## src/rtl/ahb_arbiter_nm.sv

```systemverilog
// ahb_arbiter_nm
//   AHB bus arbiter for NO_OF_MASTERS masters. Grants the shared address/control
//   path by fixed priority (ARB_MODE=0, index 0 highest) or round-robin
//   (ARB_MODE=1). It holds the grant across locked sequences and masks masters
//   that have been SPLIT until their slave signals completion on HSPLIT.
//
// Ports
//   i_hclk        clock, all state updates on the rising edge
//   i_hreset      synchronous active-high reset
//   i_hbusreq     per-master bus request
//   i_hlock       per-master locked-transfer request
//   i_hsplit      split-completion pulses, ORed from all slaves
//   i_hready      transfer complete from the selected slave
//   i_hresp       slave response: OKAY=0, ERROR=1, RETRY=2, SPLIT=3
//   o_hgrant      one-hot grant, registered
//   o_hmaster     master owning the current address phase, registered
//   o_hmastlock   current address phase is locked, registered

module ahb_arbiter_nm #(
  parameter int NO_OF_MASTERS  = 4,
  parameter int ARB_MODE       = 0,
  parameter int DEFAULT_MASTER = 0,
  parameter int MW             = $clog2(NO_OF_MASTERS)
) (
  input  logic                     i_hclk,
  input  logic                     i_hreset,
  input  logic [NO_OF_MASTERS-1:0] i_hbusreq,
  input  logic [NO_OF_MASTERS-1:0] i_hlock,
  input  logic [NO_OF_MASTERS-1:0] i_hsplit,
  input  logic                     i_hready,
  input  logic [1:0]               i_hresp,
  output logic [NO_OF_MASTERS-1:0] o_hgrant,
  output logic [MW-1:0]            o_hmaster,
  output logic                     o_hmastlock
);

  typedef enum logic [1:0] {
    HRESP_OKAY  = 2'd0,
    HRESP_ERROR = 2'd1,
    HRESP_RETRY = 2'd2,
    HRESP_SPLIT = 2'd3
  } hresp_t;

  localparam logic [MW-1:0]            DEF_IDX    = MW'(DEFAULT_MASTER);
  localparam logic [NO_OF_MASTERS-1:0] DEF_ONEHOT = NO_OF_MASTERS'(1) << DEFAULT_MASTER;

  // registered state
  logic [NO_OF_MASTERS-1:0] r_hgrant;
  logic [MW-1:0]            r_hmaster;
  logic                     r_hmastlock;
  logic [NO_OF_MASTERS-1:0] r_split_mask;
  logic [MW-1:0]            r_data_master;
  logic [MW-1:0]            r_rr_ptr;

  // combinational
  logic [MW-1:0]            w_gnt_idx;
  logic [NO_OF_MASTERS-1:0] w_elig;
  logic [MW-1:0]            w_fx_win;
  logic                     w_fx_found;
  logic [MW-1:0]            w_rr_win;
  logic                     w_rr_found;
  logic [MW-1:0]            w_rr_idx;
  logic [MW-1:0]            w_win;
  logic                     w_found;
  logic                     w_lock_hold;
  logic                     w_split_evt;
  logic                     w_split_set;
  logic                     w_lock_split;
  logic [NO_OF_MASTERS-1:0] w_split_vec;
  logic [NO_OF_MASTERS-1:0] w_split_mask_nxt;
  logic [NO_OF_MASTERS-1:0] w_grant_nxt;
  logic [MW-1:0]            w_rr_nxt;

  // Index of the one-hot grant (OR of the indices of set bits).
  always_comb begin
    w_gnt_idx = '0;
    for (int i = 0; i < NO_OF_MASTERS; i++) begin
      if (r_hgrant[i]) begin
        w_gnt_idx = w_gnt_idx | MW'(i);
      end
    end
  end

  assign w_elig = i_hbusreq & ~r_split_mask;

  // Fixed priority: scan downward so the lowest eligible index is the last write.
  always_comb begin
    w_fx_win   = DEF_IDX;
    w_fx_found = 1'b0;
    for (int i = NO_OF_MASTERS - 1; i >= 0; i--) begin
      if (w_elig[i]) begin
        w_fx_win   = MW'(i);
        w_fx_found = 1'b1;
      end
    end
  end

  // Round-robin: first eligible index starting one past the last winner.
  always_comb begin
    w_rr_win   = DEF_IDX;
    w_rr_found = 1'b0;
    w_rr_idx   = '0;
    for (int k = 1; k <= NO_OF_MASTERS; k++) begin
      w_rr_idx = MW'((int'(r_rr_ptr) + k) % NO_OF_MASTERS);
      if (!w_rr_found && w_elig[w_rr_idx]) begin
        w_rr_win   = w_rr_idx;
        w_rr_found = 1'b1;
      end
    end
  end

  assign w_win   = (ARB_MODE == 1) ? w_rr_win   : w_fx_win;
  assign w_found = (ARB_MODE == 1) ? w_rr_found : w_fx_found;

  // A master that is still split cannot hold the bus with HLOCK.
  assign w_lock_hold = i_hlock[w_gnt_idx] && !r_split_mask[w_gnt_idx];

  assign w_split_evt = i_hready && (hresp_t'(i_hresp) == HRESP_SPLIT);
  // The default master is never masked: it must always be able to own the bus.
  assign w_split_set = w_split_evt && (r_data_master != DEF_IDX);
  // A locked owner that just got SPLIT gives the bus up to the default master
  // immediately, instead of riding its lock for one more phase.
  assign w_lock_split = w_split_evt && w_lock_hold && (r_data_master == w_gnt_idx);

  assign w_split_vec      = w_split_set ? (NO_OF_MASTERS'(1) << r_data_master) : '0;
  // Clear is applied after set so a coincident HSPLIT wins.
  assign w_split_mask_nxt = (r_split_mask | w_split_vec) & ~i_hsplit;

  // Next grant; the arbitration above sees the mask from before this edge.
  always_comb begin
    w_grant_nxt = DEF_ONEHOT;
    w_rr_nxt    = r_rr_ptr;
    if (w_lock_split) begin
      w_grant_nxt = DEF_ONEHOT;
    end else if (w_lock_hold) begin
      w_grant_nxt = r_hgrant;
    end else if (w_found) begin
      w_grant_nxt = NO_OF_MASTERS'(1) << w_win;
      w_rr_nxt    = w_win;
    end
  end

  always_ff @(posedge i_hclk) begin
    if (i_hreset) begin
      r_hgrant      <= DEF_ONEHOT;
      r_hmaster     <= DEF_IDX;
      r_hmastlock   <= 1'b0;
      r_split_mask  <= '0;
      r_data_master <= DEF_IDX;
      r_rr_ptr      <= DEF_IDX;
    end else begin
      r_split_mask <= w_split_mask_nxt;
      if (i_hready) begin
        r_data_master <= r_hmaster;
        r_hmaster     <= w_gnt_idx;
        r_hmastlock   <= i_hlock[w_gnt_idx];
        r_hgrant      <= w_grant_nxt;
        r_rr_ptr      <= w_rr_nxt;
      end
    end
  end

  assign o_hgrant    = r_hgrant;
  assign o_hmaster   = r_hmaster;
  assign o_hmastlock = r_hmastlock;

endmodule
```

## config.mk

```make
export PLATFORM = ihp-sg13g2
export DESIGN_NAME = ahb_arbiter_nm
export DESIGN_NICKNAME = d
export VERILOG_FILES = /design/src/rtl/ahb_arbiter_nm.sv
export SDC_FILE = /design/constraint.sdc
export NUM_CORES = 1
export LEC_CHECK = 0
export BUFFER_PORTS_ARGS = -buffer_cell sg13g2_buf_2
export CAP_MARGIN = 20
export CORE_MARGIN = 18
export CORE_UTILIZATION = 35
export DETAILED_ROUTE_END_ITERATION = 16
export SYNTH_ARGS = -nofsm -noshare
export SYNTH_HDL_FRONTEND = slang
export SYNTH_SLANG_ARGS = --single-unit
```

## constraint.sdc

```tcl
create_clock -name i_hclk -period 1.6 [get_ports i_hclk]
set_clock_uncertainty 0.1 [all_clocks]
set_input_delay 0.16 -clock i_hclk [delete_from_list [all_inputs] [get_ports i_hclk]]
set_output_delay 0.16 -clock i_hclk [all_outputs]
set_load 0.02 [all_outputs]
```

# Word-level counts from Yosys, hierarchy flattened
# Index checks and enable logic that the tools add are counted.
# op_classes
order_cmp	1
mux	19
reduce_logical	8
bitwise	5
shift	2
n_eq_ne	3
# op_table
cell	n
$mux 4	4
$mux 2	6
$and 4x4->4	2
$not 4->4	2
$shl 1x2->4 const A	2
$mux 1	7
$logic_and 1x1->1	5
$bmux 1 s2	2
$or 4x4->4	1
$lt 2x3->1 const B	1
$eq 2x2->1	1
$eq 2x2->1 const B	1
$ne 2x1->1 const B	1
$reduce_and 2->1	1
$reduce_bool 2->1	1
$logic_not 1->1	1
# totals
output_inout_bits	7
input_bits	17
word_cells	43
reg_bits	13

# Depth between registers and ports, before layout
# Gate-level depths: netlist (run 1).
# depth
ltp_word	11
mapped_depth	7
ltp_nobuf	6

# Worst setup path after synthesis (run 1)
# No wires, ideal clock.
# synth_timing
kind	register to register
from	register r_hgrant[1], in the netlist o_hgrant[1]
to	register r_hgrant[3], in the netlist o_hgrant[3]
t_required_ns	1.373
stages_incl_launch_ff	8
setup_slack_ns	0.355
setup_ns	0.127
t_arrival_ns	1.018
path_buffers	1
synth_period_minus_slack_ns	1.245
path_cell_list	dfrbpq_1 buf_16 nor2_2 mux2_1 a22oi_1 nand4_1 and2_1 o21ai_1
# synth_via
elab_chain_cells	11
word_cells_on_any_way	15
classes_between	eq/ne (2); mux (8); reduce/logical (5)
# synth_lines
item	line_no	rtl
start, declared	48	logic [NO_OF_MASTERS-1:0] r_hgrant;
start signal, assigned	157	r_hgrant <= w_grant_nxt;
$mux 1 *	78	if (r_hgrant[i]) begin
$mux 2 * (2 in series)	78	
$bmux 1 s2	116	assign w_lock_hold = i_hlock[w_gnt_idx] && !r_split_mask[w_gnt_idx];
$mux 1 (not written as such)	116	
$logic_not 1->1	116	
$logic_and 1x1->1	116	
$logic_and 1x1->1 (2 in series)	123	assign w_lock_split = w_split_evt && w_lock_hold && (r_data_master == w_gnt_idx);
$ne 2x1->1 (no line)	n/a	
$reduce_and 2->1 (no line)	n/a	
# Every way passes the cells marked *; elsewhere a longest branch is shown, timed or not. The select of a mux whose other input is x is not followed.
# A chain may end at the register's enable or synchronous reset.

# Final worst setup path (run 1)
# Ends and elaborated chain as after synthesis.

==> results of run 1 <==
## layout by cell type, fill, tap and decap left out
master	synthesis	final
and2_1	1	1
buf_2	0	26
dlygate4sd3_1	0	4
inv_1	5	6
a22oi_1	4	4
tiehi	1	13
buf_1	2	4
nand2_1	8	8
nand2b_1	4	4
or3_2	1	1
or2_1	1	1
dfrbpq_1	13	13
nor2b_1	11	11
nor3_1	8	8
nor2_2	3	3
nor4_1	1	1
nor2b_2	1	1
nand4_1	2	2
a21oi_1	8	8
a221oi_1	2	2
and3_1	1	1
xor2_1	1	1
nand3_1	2	2
o21ai_1	7	7
nor2_1	4	4
a21o_1	1	1
mux2_1	1	1
nand3b_1	3	3
mux2_2	1	1
## registers in the layout, indices dropped and copies added (netlist names)
name           cells
r_split_mask       4
r_data_master      2
o_hmastlock        1
o_hmaster          2
o_hgrant           4
## power groups by stage
stage	clock (W)	combinational [W]	sequential, W
2_1_floorplan	0	0.0000529	0.000466
6_report	0.000108	0.0000913	0.000452
5_1_grt	0.000127	0.000101	0.000451
4_1_cts	0.000114	0.0000904	0.000452
3_5_place_dp	0	0.0000845	0.000462
3_3_place_gp	0	0.0000832	0.000462
## path summary, 6_finish.rpt
| path | from | end | depth (start not counted) |
|---|---|---|---|
| max | o_hgrant[1] | o_hgrant[3] | 7 |
| min | i_hreset | o_hgrant[1] | 2 |
| max reg2reg | o_hgrant[1] | o_hgrant[3] | 7 |
| min reg2reg | o_hmastlock | o_hmastlock | 2 |
## worst max-delay path: stages (launching register included)
cell and delay [ns]:
dfrbpq_1 0.26, buf_1 0.17, nor2b_2 0.15, a22oi_1 0.08, o21ai_1 0.13, nand4_1 0.20, and2_1 0.14, o21ai_1 0.08
## layer usage
metal | global-route usage [%] | wire (um)
Metal2 | 11.41 | 1656
Metal3 | 6.125 | 1201
Metal4 | 0 | 79
Metal5 | 0 | 0
## cell type report
type                    instances  area (um^2)
multi-input cells              76        749.3
inverters                       5        27.22
flip-flops and latches         13        636.9
repair buffers                 31        303.0
clock buffers                   3        27.22
tie cells                      13        94.35
fillers                       280         2351
clock inverters                 1        5.443
## per-stage QoR
step	total power, W	cell area [um^2]
3_3_place_gp	0.0005448	1745
3_5_place_dp	0.0005464	1745
4_1_cts	0.0006562	1843
6_report	0.0006511	1843
5_1_grt	0.0006793	1843
2_1_floorplan	0.0005188	1591
## repair_timing
| item | in CTS | in global routing |
|---|---|---|
| hold buffers | 4 | 0 |
| setup buffers | 0 | 0 |
| endpoints found under the hold margin | 4 | 0 |
## cell families after synthesis
| kind of cell | count (synthesis) | synth area share, % |
|---|---|---|
| compound gates | 22 | 14.71 |
| xor+xnor | 1 | 0.9651 |
| buf+inv | 9 | 7.359 |
| flops | 13 | 42.34 |
| mux | 2 | 2.533 |
| other cells | 1 | 0.4826 |
| simple gates | 51 | 31.61 |
==> out/summary.txt, run 1 <==
Status - complete, no violations
Switching Share - 18.62%
Gate Count Post-Synth - 99
Sum of negative setup slack - 0 ns
NumNets Final - 160
Layout cell share with drive strength beyond 1 - 22.54%
DR iter-0 viols - 93
Worst hold slack - 0.05559 ns
Final worst slack - 0.1681 ns
Clock Pin Slew Worst Setup and Hold Paths - 0.07 ns
Worst Path Max Fanout - 6
CTS root buf - buf_2
Vias per cell - 5.500
CTS tree - done
Largest area contributor in the netlist - dfrbpq_1
Sequential share of power - 69.5%
Avg WL per Cell - 20.68 um
Distinct cells, synth - 29
Final Max Tran Viols - 0
Max_slew headroom - 92.79%
Num rows - 17
Post-route ant nets - 0
Data required, critical path - 1.55 ns
Fmax - 698.4 MHz
GR Util All Layers - 4.201%
DR DRC count - 0
Mapped Avg Cell Area - 15.19 um^2
Crit path kind - reg2reg
Vias in the first global route - 827
Post-Place Worst Slack - 0.2131 ns
Synth top area cells - dfrbpq_1 42%, nor2b_1 6.6%, a21oi_1 4.8%, nor3_1 4.8%, o21ai_1 4.2%
Initial core utilization - 35.86%
Port bufs - 23
Post-synthesis sequential area ratio - 42.34%
Overflow after GRT - 0
Leakage - 151.0 nW
Final core occ - 43.94%
Detailed Routing Iterations Pass 1 - 4
Placed Instances - 134
First-pass GRT wire length - 4874 um
# setup viols final - 0
Cell Area, Synth - 0.001504 mm^2
Comb pwr share - 14.0%
Post-CTS sizing - 0
Total CTS buffers - 3
Clock power frac - 16.5%
Area grow syn2layout - 22.56%
IO Pins - 24
Ys Warns - 1
Pwr dens - 353.2 mW/mm^2
DIE AREA - 0.01031 mm^2
Critical Path Start Type - flop
Max clock buf depth - 2
Max-cap violations - 0
# diodes - 0
Commonest register cell after synthesis - dfrbpq_1
Fin crit share - 89.49%
Post-route insts no fill - 142
Routed wire length - 2937 um
Most frequent cell after synthesis - dfrbpq_1
Top cell type's share of synthesized area - 42.34%
Int Pwr - 0.0005297 W
RSZ-0062 raised after global routing - false
Worst EP arrival - 1.38 ns
Core area - 0.004195 mm^2
Via count - 781
Slew @ Worst Pin - 0.1807 ns
Die Height - 101.6 um
Clock sink count - 13
Detail Placement HPWL - 2406 um
Net Switching - 0.0001213 W
Commonest cells post-synth - 13 x dfrbpq_1, 11 x nor2b_1, 8 x a21oi_1, 8 x nand2_1, 8 x nor3_1
Initial antenna violation count - 0
Tapcells - 0
Flops & latches, synth - 13
Hold Path Class - in2reg
CP endpoint kind - flop
Final Wtd Congestion - 0.4996
Pins over their fanout limit - 0
R2R Setup Slk - 0.17 ns
H-tree Lvls - 1
DIE WIDTH - 101.6 um
Largest net degree at the start of global routing - 9
Final Hold Viols - 0
Tmin final - 1.432 ns
Clock Latency Late Sink - 0.17 ns
Max IR drop VDD - 1.685 mV
Note: power is estimated with default switching activity, not from simulation.
==> run 2, diff against run 1 <==
Settings changed: CELL_PAD_IN_SITES_DETAIL_PLACEMENT set to 0, CELL_PAD_IN_SITES_GLOBAL_PLACEMENT set to 1, PLACE_DENSITY_LB_ADDON set to 0.1.
==> run 2 against run 1 <==
Utilization rose by 0.17 points; critical path depth did not move; sequential share of layout area fell by 0.14 points; clock-buffer cell count did not move; sequential cell count did not move; worst setup slack improved by 0.0043 ns; final cell count rose by 0.70%; worst hold slack improved by 0.010 ns; maximum frequency rose by 0.30%; critical path type unchanged; critical endpoint unchanged.
==> out/summary.txt, run 2 (synthesis gave the netlist of run 1 again) <==
Crit path kind - reg2reg
Sequential share of power - 68.7% (-0.8 points)
Final worst slack - 0.1725 ns (+0.004341 ns)
DIE AREA - 0.01031 mm^2 (unchanged)
Detail Placement HPWL - 2491 um (+3.5%)
Reg-to-reg critical path startpoint - o_hgrant[1]
Final core occ - 44.12% (+0.17 points)
Critical Path Start Type - flop
Total CTS buffers - 3 (unchanged)
CTS root buf - buf_2
Leakage - 152.3 nW (+0.86%)
Routed wire length - 3093 um (+5.3%)
Pins over their fanout limit - 0 (unchanged)
Core area - 0.004195 mm^2 (unchanged)
Port bufs - 23 (unchanged)
Post-Place Worst Slack - 0.2179 ns (+0.004745 ns)
Avg WL per Cell - 21.63 um (+4.6%)
Final Hold Viols - 0 (unchanged)
Worst hold slack - 0.06605 ns (+0.01046 ns)
CP max stage cell - dfrbpq_1
Commonest non-fill, non-tap cell in the layout - buf_2
Critical Path End - o_hgrant[3]
# hold bufs at CTS - 4 (unchanged)
Origin of the worst setup path - o_hgrant[1]
Max-cap violations - 0 (unchanged)
CTS tree - done
Largest net degree at the start of global routing - 9 (unchanged)
Max_slew headroom - 92.64% (-0.15 points)
Most frequent cells in the layout - 26 x buf_2, 13 x dfrbpq_1, 13 x tiehi
Tapcells - 0 (unchanged)
Int Pwr - 0.0005292 W (about the same)
Final Wtd Congestion - 0.4986 (-0.20%)
Final Max Tran Viols - 0 (unchanged)
First-pass GRT wire length - 5068 um (+4.0%)
Vias per cell - 5.329 (-3.1%)
Post-CTS sizing - 0 (unchanged)
Area grow syn2layout - 23.04%
Worst-path cell chain - buf_1, nor2b_2, a22oi_1, o21ai_1, nand4_1, and2_1, o21ai_1
Max IR drop VDD - 4.991 mV (+200%)
DR iter-0 viols - 71 (-24%)
Pwr dens - 355.0 mW/mm^2 (+0.51%)
Vias in the first global route - 815 (-1.5%)
Switching Share - 19.42% (+0.80 points)
Hold Path Class - in2reg
Net Switching - 0.0001276 W (+5.2%)
# setup viols final - 0 (unchanged)
Num rows - 17 (unchanged)
Setup repair bufs after CTS - 0 (unchanged)
Critical Path Most Common Cell - o21ai_1
R2R Path End - o_hgrant[3]
DIE WIDTH - 101.6 um (unchanged)
Initial antenna violation count - 0 (unchanged)
H-tree Lvls - 1 (unchanged)
Fin crit share - 89.22% (-0.27 points)
IO Pins - 24 (unchanged)
Worst EP arrival - 1.39 ns (about the same)
# diodes - 0 (unchanged)
Tmin final - 1.428 ns (-0.004341 ns)
Comb pwr share - 13.9% (about the same)
CP endpoint kind - flop
Worst Path Max Fanout - 6 (unchanged)
Clock Latency Late Sink - 0.18 ns (about the same)
Max clock buf depth - 2 (unchanged)
Slew @ Worst Pin - 0.1846 ns (+0.003872 ns)
Die Height - 101.6 um (unchanged)
R2R cell count - 7 (unchanged)
Sum of negative setup slack - 0 ns (unchanged)
Post-route ant nets - 0 (unchanged)
RSZ-0062 raised after global routing - false
Data required, critical path - 1.56 ns (about the same)
Layout cell share with drive strength beyond 1 - 22.38% (-0.16 points)
Detailed Routing Iterations Pass 1 - 4 (unchanged)
Initial core utilization - 35.86% (unchanged)
GR Util All Layers - 4.380% (+0.18 points)
Fmax - 700.5 MHz (+0.30%)
Clock sink count - 13 (unchanged)
Max incr delay on CP - 0.27 ns (about the same)
Via count - 762 (-2.4%)
Status - complete, no violations
Overflow after GRT - 0 (unchanged)
Clock power frac - 17.4% (+0.9 points)
NumNets Final - 161 (+0.63%)
R2R Setup Slk - 0.17 ns (about the same)
Clock Pin Slew Worst Setup and Hold Paths - 0.09 ns (+0.02 ns)
DR DRC count - 0 (unchanged)
[run 2: cell count changes in the layout (fill, tap and decap cells not counted)]
cell	before	now
buf_1	4	5
[run 2: cell type report]
type / instances / area [um^2]
Clock buffer: 3 / 27.22
Fill cell: 274 / 2344
Timing Repair Buffer: 32 / 310.3
Sequential cell: 13 / 636.9
Tie cell: 13 / 94.35
Multi-Input combinational cell: 76 / 749.3
Clock inverter: 1 / 5.443
Inverter: 5 / 27.22
[run 2: critical path: cells and delay by family (launching register included)]
kind / cells / cell delay (ns)
AO/OA/AOI/OAI: 3 / 0.29
buffers and inverters: 1 / 0.18
flip-flops: 1 / 0.27
AND/OR/NAND/NOR: 3 / 0.47
[run 2: stage by stage]
stage | instance area (um^2) | cells | power [W]
finish | 1851 | 143 | 0.0006570
global route | 1851 | 143 | 0.0006793
CTS | 1851 | 143 | 0.0006605
detailed placement | 1753 | 135 | 0.0005471
global placement | 1753 | 135 | 0.0005474
floorplan | 1591 | 111 | 0.0005188
[run 2: power by group through the flow]
| stage | logic [W] | registers [W] | clock network [W] |
|---|---|---|---|
| 3_3_place_gp | 0.0000854 | 0.000462 | 0 |
| 3_5_place_dp | 0.0000852 | 0.000462 | 0 |
| 4_1_cts | 0.0000913 | 0.000451 | 0.000118 |
| 2_1_floorplan | 0.0000529 | 0.000466 | 0 |
| 5_1_grt | 0.000102 | 0.000451 | 0.000126 |
| 6_report | 0.0000911 | 0.000451 | 0.000114 |
[run 2: metal layers]
metal	track usage (%)	vias to the layer above	wire length, um
Metal5	0	-	0
Metal4	0	0	44
Metal3	6.504	10	1304
Metal2	11.74	321	1744
Metal1	-	431	-
[run 2: how the worst min path moves through the flow]
stage / startpoint / endpoint / slack [ns] / cells after the start
6_report: i_hready / r_data_master[0] / 0.07 / 3
5_1_grt: i_hready / r_data_master[0] / 0.07 / 3
4_1_cts: i_hready / r_data_master[0] / 0.07 / 3
3_5_place_dp: i_hsplit[1] / r_split_mask[1] / 0.18 / 2
3_3_place_gp: i_hsplit[0] / r_split_mask[0] / 0.18 / 2
2_1_floorplan: i_hsplit[0] / r_split_mask[0] / 0.12 / 1
==> run 3, diff against run 2 <==
Settings changed: RECOVER_POWER set to 25.
==> run 3 against run 2 <==
Power shrank 0.15%; utilization is 0.13 points lower; worst hold slack better by 0.018 ns; sequential cell count is the same; maximum frequency did not move; cell area fell by 0.29%; critical endpoint unchanged.
==> out/summary.txt, run 3 (synthesis gave the netlist of run 1 again) <==
Worst hold slack - 0.08432 ns (+0.01827 ns)
Metal3 wire len - 1300 um (-0.31%)
Metal4 WL post-DR - 44 um (unchanged)
Largest net degree at the start of global routing - 9 (unchanged)
RSZ-0062 raised after global routing - false
Via count - 762 (unchanged)
Crit path kind - reg2reg
Port bufs - 23 (unchanged)
R2R cell count - 7 (unchanged)
Vias per cell - 5.329 (unchanged)
Post-route ant nets - 0 (unchanged)
Pwr dens - 355.5 mW/mm^2 (+0.14%)
Final Max Tran Viols - 0 (unchanged)
Net Switching - 0.0001275 W (about the same)
CP bufs+invs - 1 (unchanged)
Post-CTS sizing - 0 (unchanged)
Overflow after GRT - 0 (unchanged)
Clock sink count - 13 (unchanged)
Leakage - 152.5 nW (+0.11%)
Fmax - 700.5 MHz (unchanged)
First-pass GRT wire length - 5068 um (unchanged)
Status - complete, no violations
Reg-to-reg critical path startpoint - o_hgrant[1]
Final core occ - 43.99% (-0.13 points)
Final Hold Viols - 0 (unchanged)
Core area - 0.004195 mm^2 (unchanged)
Int Pwr - 0.0005283 W (-0.17%)
R2R Setup Slk - 0.17 ns (about the same)
Switching Share - 19.43% (about the same)
Crit path depth - 7 (unchanged)
Max-cap violations - 0 (unchanged)
Clock power frac - 17.4% (about the same)
DIE AREA - 0.01031 mm^2 (unchanged)
Sequential share of power - 68.8% (about the same)
Comb pwr share - 13.7% (-0.2 points)
CTS root buf - buf_2
Area grow syn2layout - 22.68%
Detailed Routing Iterations Pass 1 - 4 (unchanged)
Worst Path Max Fanout - 6 (unchanged)
Tapcells - 0 (unchanged)
Max clock buf depth - 2 (unchanged)
# setup viols final - 0 (unchanged)
WL Metal2 - 1742 um (-0.11%)
Clock Pin Slew Worst Setup and Hold Paths - 0.09 ns (about the same)
GR Util All Layers - 4.380% (unchanged)
Most frequent cells in the layout - 23 x buf_2, 13 x dfrbpq_1, 13 x tiehi
Pins over their fanout limit - 0 (unchanged)
DR iter-0 viols - 71 (unchanged)
Slew @ Worst Pin - 0.1846 ns (unchanged)
Origin of the worst setup path - o_hgrant[1]
Commonest non-fill, non-tap cell in the layout - buf_2
# diodes - 0 (unchanged)
H-tree Lvls - 1 (unchanged)
Critical Path Most Common Cell - o21ai_1
IO Pins - 24 (unchanged)
Detail Placement HPWL - 2491 um (unchanged)
Layout cell share with drive strength beyond 1 - 20.28% (-2.1 points)
Num rows - 17 (unchanged)
CP endpoint kind - flop
Critical Path End - o_hgrant[3]
CP max stage cell - dfrbpq_1
Max_slew headroom - 92.64% (unchanged)
DR DRC count - 0 (unchanged)
Hold Path Class - in2reg
Vias in the first global route - 815 (unchanged)
CTS tree - done
Worst-path cell chain - buf_1, nor2b_2, a22oi_1, o21ai_1, nand4_1, and2_1, o21ai_1
Critical Path Start Type - flop
Filler cells - 274 (unchanged)
Crit-path leading delay family - simple AND/OR/NAND/NOR gates
Max incr delay on CP - 0.27 ns (about the same)
Data required, critical path - 1.56 ns (about the same)
Clock Latency Late Sink - 0.18 ns (about the same)
Sum of negative setup slack - 0 ns (unchanged)
Routed wire length - 3087 um (-0.19%)
Total CTS buffers - 3 (unchanged)
Tmin final - 1.428 ns (unchanged)
Initial antenna violation count - 0 (unchanged)
Fin crit share - 89.22% (unchanged)
Max IR drop VDD - 3.886 mV (-22%)
DIE WIDTH - 101.6 um (unchanged)
R2R Path End - o_hgrant[3]
Final Wtd Congestion - 0.4986 (unchanged)
Avg WL per Cell - 21.59 um (-0.19%)
Die Height - 101.6 um (unchanged)
Initial core utilization - 35.86% (unchanged)
NumNets Final - 161 (unchanged)
Worst EP arrival - 1.39 ns (about the same)
## run 3: cell count changes in the layout (fill, tap and decap cells not counted)
cell	before	now
buf_1	5	8
buf_2	26	23
## run 3: tightest hold or removal path, delay by kind of cell
kind	cells	cell delay, ns
buffers and inverters	1	0.08
and+or+nand+nor	1	0.05
AOI/OAI and AO/OA	1	0.05
## run 3: per-stage QoR
stage	instances	setup WS, ns	total power (W)	cell area [um^2]
global route	143	0.04865	0.0006785	1845
global placement	135	0.2777	0.0005474	1753
detailed placement	135	0.2179	0.0005471	1753
finish	143	0.1725	0.0006560	1845
CTS	143	0.1825	0.0006605	1851
floorplan	111	0.3549	0.0005188	1591
## run 3: layout make-up
cell class,instances,area (um^2),share of cell area [%]
Clock buffer,3,27.22,1.475
Clock inverter,1,5.443,0.2950
Inverter,5,27.22,1.475
Multi-Input combinational cell,76,749.3,40.61
Sequential cell,13,636.9,34.51
Tie cell,13,94.35,5.113
Timing Repair Buffer,32,304.8,16.52
## run 3: power by group through the flow
stage / Sequential [W] / Clock (W) / Combinational, W
final: 0.000451 / 0.000114 / 0.0000902
after global routing: 0.000451 / 0.000126 / 0.000101
after CTS: 0.000451 / 0.000118 / 0.0000913
after detailed placement: 0.000462 / 0 / 0.0000852
after global placement: 0.000462 / 0 / 0.0000854
after floorplan: 0.000466 / 0 / 0.0000529
## run 3: layer usage
layer   track usage, %  share of wire (%)
Metal4               0                1.4
Metal2           11.74                 56
Metal3           6.504                 42
Metal5               0                  0
## run 3: repair_timing
action,4_1_cts,5_1_grt
setup buffers,0,0
endpoints found under the hold margin,4,0
hold buffers,4,0
## run 3: worst min-delay path by stage
stage,from,to,cells after the start
finish,i_hready,r_data_master[0],3
global route,i_hready,r_data_master[0],3
CTS,i_hready,r_data_master[0],3
detailed placement,i_hsplit[1],r_split_mask[1],2
global placement,i_hsplit[0],r_split_mask[0],2
floorplan,i_hsplit[0],r_split_mask[0],1
